[src/rtl/nibble_serial_add_ctrl.sv]
`default_nettype none
// ============================================================================
// Module   : nibble_serial_add_ctrl
// Brief    : WIDTH-bit add/subtract sequenced LSB-nibble-first through one
//            shared external 4-bit combinational adder slice.
// Revision : 1.0  initial release
// ============================================================================
module nibble_serial_add_ctrl #(
    parameter int WIDTH = 16
) (
    input  logic             clk,
    input  logic             rst_n,
    input  logic             in_valid,
    output logic             in_ready,
    input  logic [WIDTH-1:0] op_a,
    input  logic [WIDTH-1:0] op_b,
    input  logic             op_sub,
    input  logic             carry_in,
    output logic             out_valid,
    input  logic             out_ready,
    output logic [WIDTH-1:0] sum,
    output logic             carry_out,
    output logic             overflow,
    output logic             busy,
    output logic [3:0]       sl_a,
    output logic [3:0]       sl_b,
    output logic             sl_cin,
    input  logic [3:0]       sl_s,
    input  logic             sl_cout
);

    localparam int NSLICE = WIDTH / 4;
    localparam int IDX_W  = (NSLICE > 1) ? $clog2(NSLICE) : 1;
    localparam logic [IDX_W-1:0] LAST_IDX = IDX_W'(NSLICE - 1);

    generate
        if ((WIDTH % 4) != 0 || WIDTH < 8) begin : g_bad_width
            $error("nibble_serial_add_ctrl: WIDTH must be a multiple of 4 and >= 8");
        end
    endgenerate

    typedef enum logic [1:0] {
        ST_IDLE = 2'd0,
        ST_RUN  = 2'd1,
        ST_DONE = 2'd2
    } state_t;

    state_t             r_state;
    state_t             w_state_nxt;
    logic [IDX_W-1:0]   r_idx;
    logic [WIDTH-1:0]   r_a;
    logic [WIDTH-1:0]   r_bx;
    logic               r_carry;
    logic [WIDTH-1:0]   r_sum;
    logic               r_cout;
    logic               r_ovf;

    logic               w_accept;
    logic               w_last;
    logic [WIDTH-1:0]   w_a_sh;
    logic [WIDTH-1:0]   w_b_sh;

    assign w_accept = (r_state == ST_IDLE) && in_valid;
    assign w_last   = (r_idx == LAST_IDX);
    assign w_a_sh   = r_a  >> {r_idx, 2'b00};
    assign w_b_sh   = r_bx >> {r_idx, 2'b00};

    always_ff @(posedge clk or negedge rst_n) begin
        if (!rst_n) begin
            r_state <= ST_IDLE;
        end else begin
            r_state <= w_state_nxt;
        end
    end

    always_comb begin
        w_state_nxt = r_state;
        in_ready    = 1'b0;
        out_valid   = 1'b0;
        busy        = 1'b0;
        sl_a        = 4'd0;
        sl_b        = 4'd0;
        sl_cin      = 1'b0;
        case (r_state)
            ST_IDLE: begin
                in_ready = 1'b1;
                if (in_valid) begin
                    w_state_nxt = ST_RUN;
                end
            end
            ST_RUN: begin
                busy   = 1'b1;
                sl_a   = w_a_sh[3:0];
                sl_b   = w_b_sh[3:0];
                sl_cin = r_carry;
                if (w_last) begin
                    w_state_nxt = ST_DONE;
                end
            end
            ST_DONE: begin
                busy      = 1'b1;
                out_valid = 1'b1;
                if (out_ready) begin
                    w_state_nxt = ST_IDLE;
                end
            end
            default: begin
                w_state_nxt = ST_IDLE;
            end
        endcase
    end

    // Subtraction is A + ~B + 1: B is inverted at capture and carry seeded to 1.
    always_ff @(posedge clk or negedge rst_n) begin
        if (!rst_n) begin
            r_idx   <= '0;
            r_a     <= '0;
            r_bx    <= '0;
            r_carry <= 1'b0;
            r_sum   <= '0;
            r_cout  <= 1'b0;
            r_ovf   <= 1'b0;
        end else begin
            if (w_accept) begin
                r_a     <= op_a;
                r_bx    <= op_sub ? ~op_b : op_b;
                r_carry <= op_sub ? 1'b1 : carry_in;
                r_idx   <= '0;
            end else if (r_state == ST_RUN) begin
                r_sum[{r_idx, 2'b00} +: 4] <= sl_s;
                r_carry <= sl_cout;
                if (w_last) begin
                    r_idx  <= '0;
                    r_cout <= sl_cout;
                    r_ovf  <= (r_a[WIDTH-1] == r_bx[WIDTH-1]) && (sl_s[3] != r_a[WIDTH-1]);
                end else begin
                    r_idx <= r_idx + 1'b1;
                end
            end
        end
    end

    assign sum       = r_sum;
    assign carry_out = r_cout;
    assign overflow  = r_ovf;

endmodule
`default_nettype wire
[config.mk]
export PLATFORM = asap7
export DESIGN_NAME = nibble_serial_add_ctrl
export DESIGN_NICKNAME = d
export VERILOG_FILES = /design/src/rtl/nibble_serial_add_ctrl.sv
export SDC_FILE = /design/constraint.sdc
export NUM_CORES = 1
export LEC_CHECK = 0
export BUFFER_PORTS_ARGS = -buffer_cell BUFx4_ASAP7_75t_R
export CORE_AREA = 2 2 9.8 13.8
export CORNER = TC
export DETAILED_ROUTE_END_ITERATION = 8
export DIE_AREA = 0 0 11.8 15.8
export GPL_ROUTABILITY_DRIVEN = 0
export PLACE_DENSITY = 0.75
export SYNTH_ARGS = -nofsm -noshare
export SYNTH_HDL_FRONTEND = slang
export SYNTH_SLANG_ARGS = --single-unit
[constraint.sdc]
# times in ps, capacitances in fF
create_clock -name clk -period 190 [get_ports clk]
set_input_delay 19 -clock clk [delete_from_list [all_inputs] [get_ports clk]]
set_output_delay 19 -clock clk [all_outputs]
set_load 0.5 [all_outputs]
## Yosys cells after proc, flatten, opt, wreduce, memory -nomap -nowiden

Cells that the tools add are included.

- Register bits after elaboration: 55
- Input bits: 43
- Word-level logic and storage cells: 50

- Add/subtract/negate cells: 2
- Equality and inequality tests: 8
- Shift operators: 4
- Multiplexer cells: 18
- Bitwise gates (word level): 2
- Reduce and logical (&&, ||, !) cells: 8

Operators with widths:

| operator | count |
|---|---|
| right shift 16 x 4 -> 4 bit | 2 |
| bitwise mux 16 bit | 1 |
| two-way mux 16 bit | 1 |
| NOT 16 bit | 1 |
| variable shift 4 x 6 -> 16 bit, first input constant | 1 |
| variable part select 4 x 6 -> 16 bit | 1 |
| two-way mux 2 bit | 6 |
| two-way mux 4 bit | 2 |
| two-way mux 1 bit | 7 |
| != test 2 bit, second input constant | 3 |
| negator 4 -> 6 bit | 1 |
| one-hot mux 2 bit (3 select lines) | 1 |
| AND reduction 3 bit | 2 |
| == test 2 bit, second input constant | 2 |
| adder 2 x 1 -> 2 bit, second input constant | 1 |
| == test 2 x 1 -> 1 bit, second input constant | 1 |
| logical AND 1 bit | 2 |
| logical NOT 2 bit | 1 |
| AND reduction 2 bit | 1 |
| nonzero test 2 bit | 1 |
| OR reduction 2 bit | 1 |
| == test 1 bit | 1 |
| != test 1 bit | 1 |
| NOT 1 bit | 1 |

## Longest topological paths before layout

Gate-level depths: netlist of run 1.

- Depth in word-level cells: 4
- Mapped depth: 6
- Gate-level depth less buffers: 4

## Least setup slack after synthesis of run 1

No wires, ideal clock.

- Kind: register to register
- From: register r_idx[0]
- To: register r_sum[10] (netlist: sum[10])
- Arrival time: 186.5 ps
- Slack: -15.2 ps
- Stages on the path, launching flop included: 6
- Path buffers: 1
- Cell sequence: DFFASRHQNx1 INVx1 OR4x1 BUFx6f NAND2x1 OA21x2

- Word-level cells in the longest chain between the ends: 3

Ends and longest elaborated chain:

| element | line | source |
|---|---|---|
| start: declaration | 50 | `logic [IDX_W-1:0] r_idx;` |
| start signal: assignment | 137 | `r_idx <= r_idx + 1'b1;` |
| negator 4 -> 6 bit * | 130 | `r_sum[{r_idx, 2'b00} +: 4] <= sl_s;` |
| variable part select 4 x 6 -> 16 bit or variable shift 4 x 6 -> 16 bit (tied branches) | 130 |  |
| bitwise mux 16 bit * | 130 |  |
| end signal: indexed assignment | 130 |  |
| end: declaration | 54 | `logic [WIDTH-1:0] r_sum;` |

Every way passes the cells marked *; elsewhere a longest branch is shown, timed or not.
A chain may end at the register's enable or synchronous reset.

## Final worst setup path of run 1

- From: register r_idx[1]
- To: output sl_a[0]

- Word-level cells in the longest chain between the ends: 2

Ends and longest elaborated chain:

| element | line | source |
|---|---|---|
| right shift 16 x 4 -> 4 bit | 65 | `assign w_a_sh = r_a >> {r_idx, 2'b00};` |
| two-way mux 4 bit | 84 | `case (r_state)` |
| end: declaration | 25 | `output logic [3:0] sl_a,` |

No other way between the ends.

==> flow_summary.yaml, run 1 <==
route:
  initialDrtViolationCount: 89
  wirelength_m2_um: 348
  vias_per_inst: 5.641
  drt-wirelength-per-cell_um: 1.696
  wl_m3_um: 511
  m4RoutedLength_um: 86
  num_vias: 3317
  totalWireLength_um: 997
  route.antenna.remaining_nets: 0
  drt_pass1_iterations: 2
  post-route-drc-count: 0
job:
  maxCapViolations: 0
clocking:
  clkTransAtPathRegs_ps: 28
  cts_tree: "built"
  worstSkewPairLatency_ps: 59
  cts_inserted_buffers: 5
  cts-htree-levels: 2
  buffer_cell_driving_the_clock_tree_root: "BUFx4_ASAP7_75t_R"
  tritoncts_num_sinks: 55
  cts_max_path_buffers: 2
floorplanning:
  fp.dieArea_um2: 186.4
  floorplan.core_area_um2: 89.65
  overall_die_height_um: 15.80
  pin_count: 73
  floorplan.initialDensity_pct: 48.72
  std_cell_rows: 43
  die_width_um: 11.80
logic_synthesis:
  post_synth_num_cell_types: 31
  synth.ff_latch_count: 55
  yosys.area.top_type: "DFFASRHQNx1_ASAP7_75t_R"
  synth.avg_cell_area_um2: 0.1471
  synth_largest_type_area_fraction_pct: 47.73
  synth_warnings: 1
  area_of_the_mapped_netlist_um2: 43.68
  synthTopCellsByArea: "DFFASRHQNx1_ASAP7_75t_R (48%), NAND2x1_ASAP7_75t_R (8.8%), OA21x2_ASAP7_75t_R (7.7%)"
  post_synth_inst_count: 297
  ys_seq_area_share_pct: 47.73
min_path:
  hold_path_class: "input pin to asynchronous set/reset pin"
sta:
  clock_skew_ps: 3.699
  final-max-slew-violation-count: 0
  worst_slew_pin_slew_ps: 105.8
  report.final.setup_viol: 67
  relSlewSlack_pct: 66.95
  grt_setup_unrepaired: "true"
  clock.fmax_mhz: 3564
  post-route-worst-setup-slack_ps: -90.61
  hold_slack_ps: 0.3466
  timing_hold_violations_final: 0
  min_period_over_period_pct: 147.7
  period_minus_slack_ps: 280.6
finish:
  synthToLayoutAreaGrowth_pct: 52.80
  num_antenna_cells: 0
  layout_common_cells: "BUFx4_ASAP7_75t_R (64), DFFASRHQNx1_ASAP7_75t_R (55), TIEHIx1_ASAP7_75t_R (55), BUFx6f_ASAP7_75t_R (37), BUFx2_ASAP7_75t_R (37)"
  multi_input_area_um2: 20.48
  design_area_um2: 66.75
  num-nets-final: 544
  final_layout_size_suffix_gt1_share_pct: 57.37
  fill_cells: 419
  layout.cells.most_common: "BUFx4_ASAP7_75t_R"
  final-seq-area_um2: 20.85
run_status:
  result_of_the_run: "finished, violations left"
  failed_checks: "negative setup slack"
worst_setup_path:
  worst_setup_path_start_kind: "register"
  crit_path_frequent_cell: "BUFx6f_ASAP7_75t_R"
  timing.reg2reg.setup_slack_ps: -57
  timing.critical_path.fanout_max: 8
  worstPathArrival_ps: 262
  worst_r2r_path_depth: 7
  critical_path_buf_inv_count: 3
  crit_slowest_cell: "DFFASRHQNx1_ASAP7_75t_R"
  worst_ep_required_time_ps: 171
  critPathLaunch: "r_idx[1]"
  timing_worst_setup_path_type: "register to output pin"
  startpoint_of_the_worst_slack_reg_to_reg_timing_path: "r_state[0]"
  setup.worst_path.end_class: "output pin"
  cp_cell_sequence: "BUFx3 -> BUFx6f -> NAND2x2 -> OA211x2 -> OA21x2 -> BUFx6f"
  rr_endpoint: "sum[7]"
  crit_family: "buffers and inverters"
  critical-path-max-stage-delay_ps: 64
grt:
  pin_count_of_the_biggest_net_entering_global_routing: 36
  groute.usage.overall_pct: 6.501
  vias_in_the_first_global_route: 3176
  gr_overflow_total: 0
  grt_first_pass_wirelength_um: 1582
place:
  io_buffers: 72
  place_hpwl_um: 681.9
  postPlaceCellArea_um2: 55.96
power:
  vdd_ir_drop_max_uv: 12940
  powerDensity_nw_per_um2: 35400
  leakagePower_nw: 56.26
-- worst max-delay path by stage --
stage | end | slack, ps | cells after the start
after detailed placement | sum[9] | -31 | 4
after CTS | sl_b[0] | -90 | 6
after floorplan | sum[4] | -11 | 6
after global routing | sl_a[0] | -99 | 6
final | sl_a[0] | -91 | 6
after global placement | sum[9] | -29 | 4
-- timing repair --
action / in CTS / in global routing
hold endpoints to repair: 85 / 5
hold buffers: 31 / 5
endpoints found under the setup margin: 66 / 75
pin swaps: 36 / 20
gates resized for setup: 86 / 20
cloned: 8 / 1
setup buffers: 11 / 15
-- cell families after synthesis --
kind of cell / synth area share (%)
other cells: 0.1001
buf+inv: 9.513
flops: 47.73
compound gates: 18.99
xor+xnor: 5.874
simple gates: 17.79
-- layout make-up --
type | count | area share [%]
multi-input cells | 181 | 30.69
tie cells | 55 | 3.604
inverters | 41 | 2.905
well taps | 86 | 3.757
flip-flops and latches | 55 | 31.24
clock buffers | 8 | 1.682
repair buffers | 162 | 26.12
-- worst min-delay path, delay by kind of cell --
kind | cells | cell delay [ps]
buffers and inverters | 3 | 69
-- routing by layer --
metal / part of all wire [%] / global-route usage (%)
M3: 51 / 14.02
M2: 35 / 13.08
M4: 8.6 / 2.034
M7: 0 / 0
M5: 5.1 / 2.438
M6: 0 / 0
-- where the power goes --
part | total [mW] | switching (mW) | internal [mW]
registers | 0.699 | 0.115 | 0.584
logic | 1.44 | 0.554 | 0.890
clock network | 0.220 | 0.106 | 0.114
-- Yosys cell counts, drive strengths merged --
| master | count |
|---|---|
| DFFASRHQN | 55 |
| NAND2 | 45 |
| INV | 41 |
| OA21 | 33 |
| AO21 | 27 |
| BUF | 19 |
| OA211 | 16 |
| NOR2 | 13 |
| AND2 | 10 |
| AND3 | 8 |
| XNOR2 | 8 |
| XOR2 | 8 |
| OAI21 | 4 |
| OR3 | 3 |
| AND4 | 2 |
| OR4 | 2 |
| AOI21 | 1 |
| OR2 | 1 |
| TIEHI | 1 |
-- state kept, by name, summed over array words and instances (netlist names) --
register and count:
r_bx 16, r_a 16, r_carry 1, carry_out 1, r_idx 2, overflow 1, sum 16, r_state 2
-- per-stage QoR --
stage	setup WS (ps)	util (%)	setup TNS [ps]	std cells	power, mW
2_1_floorplan	-11.13	-	-168.7	351	1.495
3_3_place_gp	-28.81	62.42	-853.7	511	1.788
3_5_place_dp	-30.68	62.42	-936.2	511	1.802
4_1_cts	-89.68	71.65	-2921	569	2.257
5_1_grt	-98.76	74.45	-3865	588	2.444
6_report	-90.61	74.45	-3487	588	2.363
Power figures use the tool's default switching activity.
==> run 2, diff against run 1 <==
--- a/config.mk
+++ b/config.mk
@@ -7,8 +7,8 @@
 export LEC_CHECK = 0
 export BUFFER_PORTS_ARGS = -buffer_cell BUFx4_ASAP7_75t_R
-export CORE_AREA = 2 2 9.8 13.8
+export CORE_AREA = 1.5 1.5 9.3 13.3
 export CORNER = TC
 export DETAILED_ROUTE_END_ITERATION = 8
-export DIE_AREA = 0 0 11.8 15.8
+export DIE_AREA = 0 0 10.8 14.8
 export GPL_ROUTABILITY_DRIVEN = 0
 export PLACE_DENSITY = 0.75
==> constraint.sdc (replaced) <==
# times in ps, capacitances in fF
create_clock -name clk -period 190 [get_ports clk]
set_input_delay 38 -clock clk [delete_from_list [all_inputs] [get_ports clk]]
set_output_delay 38 -clock clk [all_outputs]
set_load 0.5 [all_outputs]
==> run 2 against run 1 <==
  * The flow still finishes with violations (negative setup slack)
  * Via count rose by 2.0%
  * Clock power fell by 16%
  * Final cell count rose by 0.68%
  * Worst setup slack got worse by 17 ps
  * Clock skew rose by 0.66 ps
  * Sequential share of layout area fell by 0.50 points
  * Maximum frequency fell by 5.8%
  * Critical endpoint is now sl_a[3]
  * Wire length rose by 0.30%
  * Non-clock buffer count rose by 3
  * Global-route usage rose by 1.0 points
==> flow_summary.yaml, run 2 (synthesized netlist as in run 1, its figures left out) <==
clocking:
  cts_max_path_buffers: 2
  worstSkewPairLatency_ps: 59
  buffer_cell_driving_the_clock_tree_root: "BUFx4_ASAP7_75t_R"
  tritoncts_num_sinks: 55
  clkTransAtPathRegs_ps: 30
  cts-htree-levels: 2
  cts_tree: "built"
  cts_inserted_buffers: 5
finish:
  final_layout_size_suffix_gt1_share_pct: 57.51
  fill_cells: 387
  design_area_um2: 67.84
  synthToLayoutAreaGrowth_pct: 55.31
  num_antenna_cells: 0
  num-nets-final: 548
  layout_common_cells: "DFFASRHQNx1_ASAP7_75t_R (55), TIEHIx1_ASAP7_75t_R (55), BUFx3_ASAP7_75t_R (50), BUFx4_ASAP7_75t_R (47), BUFx6f_ASAP7_75t_R (36)"
job:
  maxCapViolations: 0
sta:
  timing_hold_violations_final: 0
  relSlewSlack_pct: 52.08
  period_minus_slack_ps: 298.0
  report.final.setup_viol: 85
  final-max-slew-violation-count: 0
  worst_slew_pin_slew_ps: 153.4
  min_period_over_period_pct: 156.9
  clock.fmax_mhz: 3355
  post-route-worst-setup-slack_ps: -108.0
  clock_skew_ps: 4.358
  grt_setup_unrepaired: "true"
power:
  total_power_mw: 2.507
  leakagePower_nw: 58.11
  vdd_ir_drop_max_uv: 12900
  powerDensity_nw_per_um2: 36950
place:
  io_buffers: 72
  postPlaceCellArea_um2: 57.75
  place_hpwl_um: 655.6
  dp_worst_setup_slack_ps: -41.91
route:
  drt-wirelength-per-cell_um: 1.689
  initialDrtViolationCount: 80
  drt_pass1_iterations: 4
  num_vias: 3383
  post-route-drc-count: 0
  totalWireLength_um: 1000
  vias_per_inst: 5.715
  route.antenna.remaining_nets: 0
floorplanning:
  overall_die_height_um: 14.80
  floorplan.initialDensity_pct: 48.39
  std_cell_rows: 43
  floorplan.core_area_um2: 90.28
  die_width_um: 10.80
  pin_count: 73
  fp.dieArea_um2: 159.8
min_path:
  hold_path_class: "input pin to register"
  min_path_cells: 2
worst_setup_path:
  timing_worst_setup_path_type: "register to output pin"
  worst_r2r_path_depth: 7
  worst_setup_path_start_kind: "register"
  setup.worst_path.end_class: "output pin"
  worstPathArrival_ps: 260
  timing.critical_path.fanout_max: 6
  timing.reg2reg.setup_slack_ps: -59
  worst_ep_required_time_ps: 152
run_status:
  result_of_the_run: "finished, violations left"
  failed_checks: "negative setup slack"
grt:
  global_route.usage.m4_pct: 2.385
  grt_first_pass_wirelength_um: 1523
  gr_overflow_total: 0
  globalRoutem2Util_pct: 15.21
  vias_in_the_first_global_route: 3204
  groute.usage.overall_pct: 7.512
  groute.layer.m3.usage_pct: 16.19
  pin_count_of_the_biggest_net_entering_global_routing: 56
  globalRoute.busiestLayer: "M3"
[run 2: changes by cell type in the layout (fill, tap and decap cells not counted), moves of 2 or more]
cell and change:
BUFx10_ASAP7_75t_R -2, AND2x4_ASAP7_75t_R +3, BUFx12f_ASAP7_75t_R +2, BUFx4_ASAP7_75t_R -17
NAND2x1_ASAP7_75t_R +3, NAND2x2_ASAP7_75t_R -3, BUFx2_ASAP7_75t_R -26, BUFx3_ASAP7_75t_R +28
BUFx4f_ASAP7_75t_R +19
[run 2: routing by layer]
| layer | vias up | wire length (um) |
|---|---|---|
| M7 | - | 0 |
| M4 | 30 | 84 |
| M2 | 1885 | 339 |
| M1 | 1307 | - |
| M5 | 0 | 46 |
| M3 | 161 | 530 |
| M6 | 0 | 0 |
[run 2: final timing paths]
check / from / to
setup reg to reg: r_state[0] / r_bx[12]
min in group asynchronous: rst_n / sum[5]
setup / recovery: r_idx[1] / sl_a[3]
max in group asynchronous: rst_n / r_bx[10]
hold / removal: op_a[7] / r_a[7]
hold reg to reg: overflow / overflow
[run 2: cell type report]
class	count	area, um^2	share of cell area, %
clock buffers	8	0.8602	1.268
inverters	41	1.968	2.901
multi-input cells	182	20.54	30.28
flip-flops and latches	55	20.85	30.73
well taps	86	2.508	3.697
tie cells	55	2.406	3.546
repair buffers	165	18.71	27.57
[run 2: worst max-delay path: stages (launching register included)]
cell                     delay (ps)
DFFASRHQNx1_ASAP7_75t_R          64
BUFx6f_ASAP7_75t_R               26
BUFx12f_ASAP7_75t_R              21
NAND2x1_ASAP7_75t_R               9
OA211x2_ASAP7_75t_R              36
OA21x2_ASAP7_75t_R               26
BUFx6f_ASAP7_75t_R               17
[run 2: where the power goes]
| part | internal (mW) | total, mW | switching (mW) |
|---|---|---|---|
| Combinational | 1.02 | 1.64 | 0.623 |
| Clock | 0.0803 | 0.184 | 0.103 |
| Sequential | 0.584 | 0.679 | 0.0943 |
[run 2: metrics by stage]
stage	cells	setup TNS [ps]	hold slack (ps)	util [%]
CTS	576	-3436	0.03982	72.35
floorplan	351	-265.0	16.84	-
global route	592	-4305	-0.3266	75.15
global placement	528	-892.4	57.10	63.97
detailed placement	528	-973.4	57.62	63.97
finish	592	-3842	1.934	75.15
[run 2: what timing repair did]
item	CTS	global route
hold endpoints to repair	2	6
resized for setup	90	30
pin swaps	29	17
cloned	7	4
endpoints found under the setup margin	82	85
setup buffers	31	6
hold buffers	2	6
